`config.mk`:
```
export PLATFORM = ihp-sg13g2
export DESIGN_NAME = flm_alloc
export DESIGN_NICKNAME = d
export VERILOG_FILES = /design/src/rtl/flm_alloc.sv
export SDC_FILE = /design/constraint.sdc
export NUM_CORES = 1
export LEC_CHECK = 0
export BUFFER_PORTS_ARGS = -buffer_cell sg13g2_buf_4
export CAP_MARGIN = 10
export CORE_ASPECT_RATIO = 1.25
export CORE_MARGIN = 25
export CORE_UTILIZATION = 53
export DETAILED_ROUTE_END_ITERATION = 7
export PLACE_DENSITY_LB_ADDON = 0.3
export REMOVE_ABC_BUFFERS = 1
export SLEW_MARGIN = 20
export SYNTH_ARGS = -nofsm -noshare
export SYNTH_HDL_FRONTEND = slang
export SYNTH_SLANG_ARGS = --single-unit
```
`constraint.sdc`:
```
create_clock -name clk -period 2.1 [get_ports clk]
set_input_delay 0.63 -clock clk [delete_from_list [all_inputs] [get_ports clk]]
set_output_delay 0.63 -clock clk [all_outputs]
set_load 0.1 [all_outputs]
```
`src/rtl/flm_alloc.sv`:
```
// Self-allocating free-list manager: grants a free ID per accepted request, reclaims IDs on F free ports.
// Optional round-robin grant selection via FLM_ALLOC_RR_EN (default: lowest-index-free).
module flm_alloc #(
  parameter int unsigned N = 16,
  parameter int unsigned F = 2,
  localparam int unsigned W  = $clog2(N),
  localparam int unsigned CW = $clog2(N) + 1
) (
  input  logic            clk,
  input  logic            rst,
  input  logic            alloc_req,
  output logic            alloc_rdy,
  output logic [W-1:0]    alloc_id,
  input  logic [F-1:0]    free_vld,
  input  logic [F*W-1:0]  free_id,
  input  logic            clear,
  output logic [N-1:0]    state_r,
  output logic [CW-1:0]   count_r,
  output logic            idle_r,
  output logic            busy_r,
  output logic            err_r
);

  logic [N-1:0]  state_q, state_d;
  logic [CW-1:0] count_q, count_d;
  logic          idle_q, idle_d;
  logic          busy_q, busy_d;
  logic          err_q, err_d;
  logic [W-1:0]  id_q, id_d;
`ifdef FLM_ALLOC_RR_EN
  logic [W-1:0]  ptr_q, ptr_d;
`endif

  logic          fire;
  logic [F-1:0]  legal;
  logic [N-1:0]  free_mask;
  logic [CW-1:0] nfree;
  logic          dup, hit;
  logic          found;
  int unsigned   sel;

  assign alloc_rdy = ~busy_q & ~clear;
  assign fire      = alloc_req & alloc_rdy;

  // Legality is judged against the registered state, so an ID granted this cycle cannot be freed.
  always_comb begin
    legal     = '0;
    free_mask = '0;
    nfree     = '0;
    dup       = 1'b0;
    hit       = 1'b0;
    for (int unsigned p = 0; p < F; p++) begin
      dup = 1'b0;
      hit = 1'b0;
      for (int unsigned q = 0; q < p; q++) begin
        if (free_vld[q] && (free_id[q*W +: W] == free_id[p*W +: W])) dup = 1'b1;
      end
      for (int unsigned i = 0; i < N; i++) begin
        if (free_id[p*W +: W] == W'(i)) hit = state_q[i];
      end
      legal[p] = free_vld[p] & hit & ~dup;
      for (int unsigned i = 0; i < N; i++) begin
        if (legal[p] && (free_id[p*W +: W] == W'(i))) free_mask[i] = 1'b1;
      end
      nfree = nfree + CW'(legal[p]);
    end
  end

  always_comb begin
    state_d = state_q & ~free_mask;
    for (int unsigned i = 0; i < N; i++) begin
      if (fire && (id_q == W'(i))) state_d[i] = 1'b1;
    end
    count_d = count_q + CW'(fire) - nfree;
    err_d   = err_q | (|(free_vld & ~legal));
`ifdef FLM_ALLOC_RR_EN
    ptr_d = ptr_q;
    if (fire) ptr_d = (id_q == W'(N-1)) ? '0 : id_q + 1'b1;
`endif
    if (clear) begin
      state_d = '0;
      count_d = '0;
      err_d   = 1'b0;
`ifdef FLM_ALLOC_RR_EN
      ptr_d   = '0;
`endif
    end
    idle_d = ~|state_d;
    busy_d = &state_d;

    // Next grant is picked from next-cycle state so alloc_id leaves straight from a flop.
    id_d  = '0;
    found = 1'b0;
    sel   = 0;
    for (int unsigned k = 0; k < N; k++) begin
`ifdef FLM_ALLOC_RR_EN
      sel = int'(ptr_d) + k;
      if (sel >= N) sel = sel - N;
`else
      sel = k;
`endif
      if (!found && !state_d[sel]) begin
        id_d  = W'(sel);
        found = 1'b1;
      end
    end
  end

  always_ff @(posedge clk) begin
    if (rst) begin
      state_q <= '0;
      count_q <= '0;
      idle_q  <= 1'b1;
      busy_q  <= 1'b0;
      err_q   <= 1'b0;
      id_q    <= '0;
`ifdef FLM_ALLOC_RR_EN
      ptr_q   <= '0;
`endif
    end else begin
      state_q <= state_d;
      count_q <= count_d;
      idle_q  <= idle_d;
      busy_q  <= busy_d;
      err_q   <= err_d;
      id_q    <= id_d;
`ifdef FLM_ALLOC_RR_EN
      ptr_q   <= ptr_d;
`endif
    end
  end

  assign alloc_id = id_q;
  assign state_r  = state_q;
  assign count_r  = count_q;
  assign idle_r   = idle_q;
  assign busy_r   = busy_q;
  assign err_r    = err_q;

endmodule

```
==> results of run 1 <==
cells by family after synthesis:
kind of cell | Yosys count
buffers and inverters | 31
and+or+nand+nor | 183
other | 1
AOI/OAI and AO/OA | 64
DFF | 28
muxes | 8
xor gates and xnor gates | 11
cell usage after synthesis, drive strengths merged:
cell type	n
a21o	10
a21oi	21
a221oi	11
a22oi	9
and2	14
and3	7
and4	3
buf	16
dfrbpq	28
inv	15
mux2	8
nand2	24
nand2b	9
nand3	17
nand3b	5
nand4	13
nor2	36
nor2b	15
nor3	17
nor4	11
o21ai	13
or2	4
or3	7
or4	1
tiehi	1
xnor2	8
xor2	3
cell usage in the layout (no fill, tap or decap), types with 2 or more instances in the layout:
cell	count
sg13g2_a221oi_1	11
sg13g2_a22oi_1	9
sg13g2_nand4_1	13
sg13g2_nand3b_1	5
sg13g2_and3_1	7
sg13g2_a21oi_1	14
sg13g2_nor4_1	7
sg13g2_nand2_2	2
sg13g2_nor4_2	4
sg13g2_nor2b_2	2
sg13g2_nor2_1	34
sg13g2_buf_2	18
sg13g2_nand2b_1	9
sg13g2_a21o_1	10
sg13g2_and4_1	3
sg13g2_nor2b_1	13
sg13g2_a21oi_2	7
sg13g2_o21ai_1	13
sg13g2_buf_16	2
sg13g2_nand2_1	22
sg13g2_nand3_1	17
sg13g2_inv_1	15
sg13g2_and2_1	13
sg13g2_buf_4	42
sg13g2_or3_1	7
sg13g2_nor3_2	7
sg13g2_dfrbpq_1	28
sg13g2_nor3_1	10
sg13g2_tiehi	28
sg13g2_buf_8	9
sg13g2_xnor2_1	8
sg13g2_nor2_2	2
sg13g2_xor2_1	3
sg13g2_or2_1	4
sg13g2_mux2_1	8
sg13g2_buf_1	100
per-stage QoR:
step	worst slack, ns	TNS [ns]	std cells	hold slack, ns	power (W)
floorplan	-0.235	-0.856	337	0.571	0.000819
global placement	-0.387	-2.62	481	0.309	0.000895
finish	-0.197	-0.785	508	0.338	0.00111
global route	-0.306	-1.77	508	0.378	0.00115
CTS	-0.0904	-0.320	498	0.346	0.00110
detailed placement	-0.432	-3.27	481	0.330	0.000898
sequential cells by signal, summed over array words and instances (netlist names):
register and flops:
state_r 16, count_r 5, alloc_id 4, busy_r 1, err_r 1, idle_r 1
cell type report:
type / count / area share
Multi-Input combinational cell: 266 / 0.451
Inverter: 15 / 0.0130
Clock buffer: 5 / 0.0115
Sequential cell: 28 / 0.218
Timing Repair Buffer: 166 / 0.275
Tie cell: 28 / 0.0323
worst max-delay path: stages:
cell,delay [ns]
sg13g2_buf_4,0.09
sg13g2_buf_8,0.08
sg13g2_nor2_1,0.05
sg13g2_nand3_1,0.06
sg13g2_nand3_1,0.14
sg13g2_nor4_2,0.16
sg13g2_buf_2,0.16
sg13g2_nor2_2,0.09
sg13g2_buf_2,0.09
sg13g2_a221oi_1,0.21
sg13g2_buf_1,0.12
sg13g2_a21o_1,0.12
sg13g2_a221oi_1,0.15
sg13g2_o21ai_1,0.14
sg13g2_nand3_1,0.08
timing repair:
action / CTS / global route
resized for setup: 27 / 21
setup buffers: 13 / 14
setup endpoints to repair: 9 / 13
pin swaps: 17 / 32
worst max-delay path by stage:
stage,from,endpoint,slack [ns],cells after the start
final,free_id[6],alloc_id[1]$_SDFF_PP0_,-0.20,15
after floorplan,free_id[4],busy_r$_SDFF_PP0_,-0.24,10
after global routing,free_id[6],alloc_id[1]$_SDFF_PP0_,-0.31,15
after global placement,free_id[7],busy_r$_SDFF_PP0_,-0.39,11
after CTS,free_id[1],alloc_id[1]$_SDFF_PP0_,-0.09,14
after detailed placement,free_id[7],busy_r$_SDFF_PP0_,-0.43,12
where the power goes:
group	switching, W	internal (W)
clock network	0.000107	0.0000881
registers	0.00000417	0.000723
logic	0.000109	0.0000815
layer usage:
metal / share of wire / vias to the layer above
Metal1: - / 1540
Metal4: 0.17 / 6
Metal5: 0.0041 / -
Metal3: 0.37 / 332
Metal2: 0.45 / 1445
==> flow_summary.yaml, run 1 <==
status:
  result_of_the_run: "finished, violations left"
  failed_checks: "setup timing"
floorplan:
  start_util: 0.551
  tap_cells: 0
  die-area_um2: 19800
  die_width_um: 131
  floorplan.die.height_um: 151
  core_area_um2: 7880
  placementRows: 26
  io_pins: 43
timing:
  fanout_violations: 0
  final_setup_viols: 8
  layout_setup_ws_ns: -0.197
  worst_slew_pin_slew_ns: 0.317
  period_minus_slack_ns: 2.30
  finalHoldViolations: 0
  achievable-frequency_mhz: 435
  rsz_0062_raised_after_global_routing: "true"
  finalMaxSlewViolations: 0
  maxSlewHeadroom: 0.873
  period_share: 1.09
  final.setup_skew_ns: 0.00649
route:
  metal4RoutedLength_mm: 2.28
  post_drt_wl_per_cell_um: 26.9
  wl_metal2_mm: 6.22
  route.vias.total: 3323
  wl_metal3_mm: 5.13
  vias_per_cell: 6.54
  postRouteWirelength_mm: 13.7
  drc_errors: 0
  firstDrtPassIters: 5
  drt_iter0_drc: 434
  drt.antenna.violating_nets: 0
min_path:
  hold_end: "err_r$_SDFF_PP0_"
  hold_path_depth: 2
  hold_class: "flop to flop"
  timing.hold.worst.start: "err_r$_SDFF_PP0_"
place:
  buffer_ports.inserted: 42
  detailedPlacementHpwl_mm: 10.3
  dpl_cell_area_um2: 5740
  finalWeightedCongestion: 0.575
synth:
  synth-compound-area-share: 0.161
  netlist.area_leader.share: 0.316
  yosys.area_share.simple: 0.395
  avgSynthCellArea_um2: 13.3
  syn_area_um2: 4340
  netlist_top_cells_area: "sg13g2_dfrbpq_1, sg13g2_nor2_1, sg13g2_a21oi_1"
  synth_cells: 326
  synthDominantAreaCellType: "sg13g2_dfrbpq_1"
  synth-warning-count: 1
  post_synth_num_cell_types: 33
  ys_seq_area_frac: 0.316
  mux_share_of_post_synthesis_cell_area: 0.0334
  synth_comb_area_leader: "simple AND/OR/NAND/NOR gates"
  synth_seq_cells: 28
  xor_and_xnor_area_share_after_synthesis: 0.0368
power:
  power.density_cell_area_nw_per_um2: 177
  max-vdd-ir-drop_mv: 3.82
  p_leak_nw: 148
grt:
  antenna_violations_before_repair: 0
  groute.layer.metal4.usage: 0.0165
  globalRoutemetal3Util: 0.114
  wire_length_of_the_first_global_routing_pass_mm: 19.5
  grt_pass1_vias: 2944
  global_route.overflow_total: 0
  grt_most_used_layer: "Metal2"
  globalRouteTotalUtil: 0.0863
  grt_start_max_net_pins: 9
  gr-usage-metal2: 0.229
clock_network:
  clkSlewWorstSetupHoldPaths_ns: 0.05
  tritoncts_clock_tree: "done"
  clock-root-buffer: "sg13g2_buf_4"
  worstSkewPairLatency_ns: 0.20
  cts_hold_repair.buffers: 0
  ctsLongestPathBuffers: 2
  cts_num_sinks: 28
  cts_max_level: 2
  cts_buffers: 5
finish:
  drive_gt1_frac: 0.189
  finish.net_count: 524
  count_of_inserted_antenna_diode_cells: 0
  n_fill_cell: 320
  final-seq-area_um2: 1370
  final_core_utilization: 0.799
  final_cell_area_um2: 6300
  area_overhead_vs_synth_pct: 45.0
  multi_input_area_um2: 2840
setup_path:
  r2r_cells: 12
  worst-path-max-fanout: 8
  regToRegEndpoint: "alloc_id[1]$_SDFF_PP0_"
  timing.critical_path.from_type: "primary input"
  setup.reg_to_reg.worst_slack_ns: 0.06
  worst_r2r_startpoint: "state_r[15]$_SDFF_PP0_"
  critical_path_class: "primary input to flop"
  crit_arrival_ns: 2.37
  cp.required_ns: 2.17
  cp-end-kind: "flop"
flow_run:
  maxcap_violations: 0
No activity file was read; power rests on OpenSTA's default activity.
==> run 2: changes to the inputs <==
Settings changed: CELL_PAD_IN_SITES_DETAIL_PLACEMENT from default to 0, CELL_PAD_IN_SITES_GLOBAL_PLACEMENT from default to 2, CORE_UTILIZATION 53 to 36.
Clock period 2.1 ns to 2.48 ns, I/O delays scaled along.
==> flow_summary.yaml, run 2 (synthesized netlist as in run 1, its figures left out) <==
power:
  clockPowerShare: 0.190
  p_leak_nw: 387
  net_sw_power_w: 0.000190
  seq_power_share: 0.659
  power.density_cell_area_nw_per_um2: 159
  share_comb_of_total_power: 0.151
  internal_power_w: 0.000743
  max-vdd-ir-drop_mv: 0.915
  power.share.switching: 0.204
setup_path:
  worst-path-max-fanout: 8
  worstSetupStartpoint: "free_id[0]"
  critical_path.slowest_cell: "sg13g2_and4_1"
  worst_r2r_startpoint: "state_r[6]$_SDFF_PP0_"
  cp-end-kind: "flop"
  cp.required_ns: 2.56
  critical_path_class: "primary input to flop"
  timing.critical_path.from_type: "primary input"
  path_cells: "buf_4, buf_2, xnor2_1, nand3_1, o21ai_1, buf_2, buf_2, or4_1, nand3_1, a221oi_1, and4_1, nand4_1, nand3_1"
  crit_arrival_ns: 2.49
  timing.critical_path.slowest_cell_delay_ns: 0.24
floorplan:
  placementRows: 32
  floorplan.die.height_um: 173
  tap_cells: 0
  io_pins: 43
  core_area_um2: 11800
  start_util: 0.369
  die_width_um: 148
  die-area_um2: 25600
finish:
  multi_input_area_um2: 2740
  layout_commonest_cell: "sg13g2_buf_1"
  final-seq-area_um2: 1370
  area_overhead_vs_synth_pct: 35.3
  final_core_utilization: 0.499
  drive_gt1_frac: 0.143
  n_fill_cell: 765
  most-common-layout-cells: "sg13g2_buf_1, sg13g2_buf_4, sg13g2_nor2_1"
  count_of_inserted_antenna_diode_cells: 0
  finish.net_count: 499
  largest_reg_flops: 16
  final_cell_area_um2: 5880
grt:
  globalRouteTotalUtil: 0.0673
  grt_pass1_vias: 2902
  wire_length_of_the_first_global_routing_pass_mm: 19.5
  grt_start_max_net_pins: 9
  antenna_violations_before_repair: 0
  global_route.overflow_total: 0
timing:
  finalHoldViolations: 0
  final.setup_skew_ns: 0.00433
  final_setup_viols: 0
  achievable-frequency_mhz: 414
  fanout_violations: 0
  rsz_0062_raised_after_global_routing: "true"
  period_minus_slack_ns: 2.42
  period_share: 0.974
  maxSlewHeadroom: 0.889
  worst_slew_pin_slew_ns: 0.278
  finalMaxSlewViolations: 0
route:
  drc_errors: 0
  drt_iter0_drc: 112
  drt.antenna.violating_nets: 0
  vias_per_cell: 5.92
  route.vias.total: 2859
  post_drt_wl_per_cell_um: 25.9
  postRouteWirelength_mm: 12.5
  firstDrtPassIters: 4
status:
  result_of_the_run: "completed"
place:
  buffer_ports.inserted: 42
  dpl_cell_area_um2: 5710
  finalWeightedCongestion: 0.509
  detailedPlacementHpwl_mm: 10.4
clock_network:
  tritoncts_clock_tree: "done"
  clkSlewWorstSetupHoldPaths_ns: 0.05
  cts_max_level: 2
  clock-root-buffer: "sg13g2_buf_4"
  ctsLongestPathBuffers: 2
  cts_buffers: 5
  cts_num_sinks: 28
  worstSkewPairLatency_ns: 0.20
min_path:
  timing.hold.worst.start: "err_r$_SDFF_PP0_"
  hold_class: "flop to flop"
flow_run:
  maxcap_violations: 0
## run 2: routing by layer
| layer | share of wire | vias to the layer above | track usage | wire length, um |
|---|---|---|---|---|
| Metal5 | 0 | - | 0 | 0 |
| Metal3 | 0.42 | 84 | 0.0970 | 5220 |
| Metal1 | - | 1479 | - | - |
| Metal2 | 0.54 | 1296 | 0.178 | 6730 |
| Metal4 | 0.044 | 0 | 0.00350 | 547 |
## run 2: final timing paths
| check | end | cells after the start | slack (ns) |
|---|---|---|---|
| worst max-delay path | alloc_id[1]$_SDFF_PP0_ | 13 | 0.06 |
| worst min register to register | err_r$_SDFF_PP0_ | 2 | 0.33 |
| worst min-delay path | err_r$_SDFF_PP0_ | 2 | 0.33 |
| worst max register to register | alloc_id[1]$_SDFF_PP0_ | 11 | 0.50 |
## run 2: cell type report
type / instances / area share
multi-input cells: 266 / 0.465
repair buffers: 141 / 0.240
flip-flops and latches: 28 / 0.233
tie cells: 28 / 0.0346
inverters: 15 / 0.0139
clock buffers: 5 / 0.0123
## run 2: per-stage QoR
step | setup WS (ns) | hold WS (ns) | cells | TNS, ns | power (W)
after floorplan | 0.0307 | 0.571 | 337 | 0 | 0.000693
after global placement | -0.173 | 0.309 | 472 | -0.445 | 0.000763
after detailed placement | -0.129 | 0.315 | 472 | -0.387 | 0.000763
after CTS | 0.0718 | 0.332 | 477 | 0 | 0.000936
after global routing | -0.0256 | 0.374 | 483 | -0.0504 | 0.000968
final | 0.0647 | 0.333 | 483 | 0 | 0.000934
## run 2: power groups by stage
stage               Clock, W  Sequential, W  Combinational, W
CTS                 0.000182       0.000616          0.000138
global placement           0       0.000625          0.000138
floorplan                  0       0.000641         0.0000523
finish              0.000177       0.000616          0.000141
detailed placement         0       0.000625          0.000138
global route        0.000200       0.000615          0.000153
## run 2: critical path, delay by kind of cell
kind                   cells  cell delay [ns]
AND/OR/NAND/NOR            6             0.86
buffers and inverters      4             0.47
AO/OA/AOI/OAI              2             0.34
XOR/XNOR                   1             0.09
## run 2: repair_timing
action	CTS	global route
hold buffers	0	0
gates resized for setup	0	9
setup buffers	0	6
setup endpoints to repair	0	3
==> run 3: changes to the inputs <==
Settings changed: ABC_AREA from default to 1, CORE_UTILIZATION 36 to 34, GPL_ROUTABILITY_DRIVEN from default to 0.
==> flow_summary.yaml, run 3 <==
setup_path:
  worst-path-max-fanout: 6
  path_cells: "buf_4, inv_2, nand2_2, buf_8, nor3_1, nor2_1, nand2_1, nor2_2, nand2_2, nand3_1, nand3_1, nand2_2, nand3_1, nor2_2, nand3_1, nor3_2, nand4_1, nand2_1, nor2b_1, nor2_1"
  critical_path.slowest_cell: "sg13g2_nand4_1"
  critical_path_class: "primary input to flop"
  crit_arrival_ns: 2.58
  r2r_cells: 17
  timing.critical_path.slowest_cell_delay_ns: 0.21
  cp-end-kind: "flop"
  cp.required_ns: 2.56
  most_common_cell_type_on_the_critical_path: "sg13g2_nand3_1"
  timing.critical_path.from_type: "primary input"
synth:
  primary_ff_master_synth: "sg13g2_dfrbpq_1"
  post_synth_num_cell_types: 28
  synth_seq_cells: 28
  synthDominantAreaCellType: "sg13g2_dfrbpq_1"
  most_used_standard_cell_by_instance_count_after_synthesis: "sg13g2_nor2_1"
  synth_cells: 395
  avgSynthCellArea_um2: 11.3
  netlist_top_cells_area: "sg13g2_dfrbpq_1, sg13g2_nand3_1, sg13g2_nor2_1"
  syn_area_um2: 4470
  synth-warning-count: 1
  ys_seq_area_frac: 0.307
  netlist.area_leader.share: 0.307
  synth_commonest_cells: "sg13g2_nor2_1, sg13g2_nand2_1, sg13g2_inv_1, sg13g2_nand3_1, sg13g2_nor3_1"
timing:
  worst_slew_pin_slew_ns: 0.263
  final_setup_viols: 3
  fanout_violations: 0
  layout_setup_ws_ns: -0.0192
  rsz_0062_raised_after_global_routing: "true"
  finalHoldViolations: 0
  period_minus_slack_ns: 2.50
  period_share: 1.01
  final.setup_skew_ns: 0.00219
  achievable-frequency_mhz: 400
  tns_ns: -0.0458
  maxSlewHeadroom: 0.895
  finalMaxSlewViolations: 0
power:
  net_sw_power_w: 0.000184
  seq_power_share: 0.665
  power.share.switching: 0.200
  share_comb_of_total_power: 0.142
  internal_power_w: 0.000735
  max-vdd-ir-drop_mv: 2.67
  clockPowerShare: 0.193
  p_leak_nw: 422
  power.density_cell_area_nw_per_um2: 147
floorplan:
  io_pins: 43
  start_util: 0.352
  die-area_um2: 27200
  die_width_um: 153
  core_area_um2: 12700
  tap_cells: 0
  floorplan.die.height_um: 178
  placementRows: 33
clock_network:
  worstSkewPairLatency_ns: 0.20
  cts_num_sinks: 28
  ctsLongestPathBuffers: 2
  clkSlewWorstSetupHoldPaths_ns: 0.05
  cts_max_level: 2
  tritoncts_clock_tree: "done"
  cts_buffers: 5
  clock-root-buffer: "sg13g2_buf_4"
grt:
  globalRouteTotalUtil: 0.0621
  antenna_violations_before_repair: 0
  grt_pass1_vias: 3044
  grt_start_max_net_pins: 9
  wire_length_of_the_first_global_routing_pass_mm: 19.3
  global_route.overflow_total: 0
finish:
  count_of_inserted_antenna_diode_cells: 0
  largest_reg_flops: 16
  finish.net_count: 586
  layout_commonest_cell: "sg13g2_buf_1"
  most-common-layout-cells: "sg13g2_buf_1, sg13g2_nor2_1, sg13g2_nand2_1"
  n_fill_cell: 836
  area_overhead_vs_synth_pct: 39.6
  drive_gt1_frac: 0.188
route:
  route.vias.total: 3114
  post_drt_wl_per_cell_um: 21.6
  vias_per_cell: 5.46
  postRouteWirelength_mm: 12.3
  firstDrtPassIters: 5
  wl_metal3_mm: 4.50
  metal4RoutedLength_um: 669
  wl_metal2_mm: 7.16
  drt_iter0_drc: 159
  drc_errors: 0
  drt.antenna.violating_nets: 0
min_path:
  hold_class: "flop to flop"
  hold_path_depth: 2
flow_run:
  maxcap_violations: 0
place:
  dp_slack_ns: -0.319
  detailedPlacementHpwl_mm: 10.7
  buffer_ports.inserted: 42
status:
  failed_checks: "setup timing"
  result_of_the_run: "finished, violations left"
run 3: worst max-delay path: cells and delay by family:
kind | cells | cell delay (ns)
AND/OR/NAND/NOR | 17 | 1.62
buffers and inverters | 3 | 0.20
run 3: through the flow:
stage | util | instances | hold slack (ns) | area (um2) | total power (W)
global route | 0.492 | 570 | 0.381 | 6250 | 0.000959
floorplan | - | 418 | 0.597 | 4620 | 0.000680
CTS | 0.482 | 567 | 0.356 | 6120 | 0.000921
finish | 0.492 | 570 | 0.347 | 6250 | 0.000919
detailed placement | 0.474 | 560 | 0.335 | 6020 | 0.000743
global placement | 0.474 | 560 | 0.322 | 6020 | 0.000743
run 3: layer usage:
layer / global-route usage / vias up / share of wire
Metal5: 0 / - / 0
Metal2: 0.177 / 1379 / 0.58
Metal4: 0.00288 / 0 / 0.054
Metal3: 0.0812 / 110 / 0.36
Metal1: - / 1625 / -
run 3: what timing repair did:
| action | CTS | global route |
|---|---|---|
| endpoints found under the setup margin | 5 | 8 |
| endpoints found under the hold margin | 0 | 0 |
| setup buffers | 2 | 3 |
| gates resized for setup | 1 | 14 |
| pin swaps | 1 | 18 |
| hold buffers | 0 | 0 |
run 3: path summary, 6_finish.rpt:
kind	startpoint	to	slack, ns
worst max register to register	state_r[7]$_SDFF_PP0_	alloc_id[2]$_SDFF_PP0_	0.48
worst min register to register	err_r$_SDFF_PP0_	err_r$_SDFF_PP0_	0.35
worst max-delay path	free_id[0]	alloc_id[2]$_SDFF_PP0_	-0.02
worst min-delay path	err_r$_SDFF_PP0_	err_r$_SDFF_PP0_	0.35
run 3: cell families after synthesis:
logic type      Yosys count  share of synthesized area
simple gates            269                      0.520
buf+inv                  63                     0.0888
flops                    28                      0.307
compound gates           26                     0.0572
xor+xnor                  8                     0.0260
other cells               1                    0.00162
run 3: cell type report:
| class | count | area [um2] | area share |
|---|---|---|---|
| multi-input combinational | 303 | 2730 | 0.438 |
| tie | 28 | 203 | 0.0325 |
| timing repair buffer | 147 | 1520 | 0.243 |
| clock buffer | 5 | 72.6 | 0.0116 |
| inverter | 59 | 350 | 0.0561 |
| sequential | 28 | 1370 | 0.220 |
run 3: power by group through the flow:
stage | combinational, W | clock, W | sequential, W
after floorplan | 0.0000470 | 0 | 0.000633
after global placement | 0.000122 | 0 | 0.000621
after detailed placement | 0.000122 | 0 | 0.000621
after CTS | 0.000124 | 0.000187 | 0.000611
after global routing | 0.000143 | 0.000207 | 0.000610
final | 0.000131 | 0.000177 | 0.000611
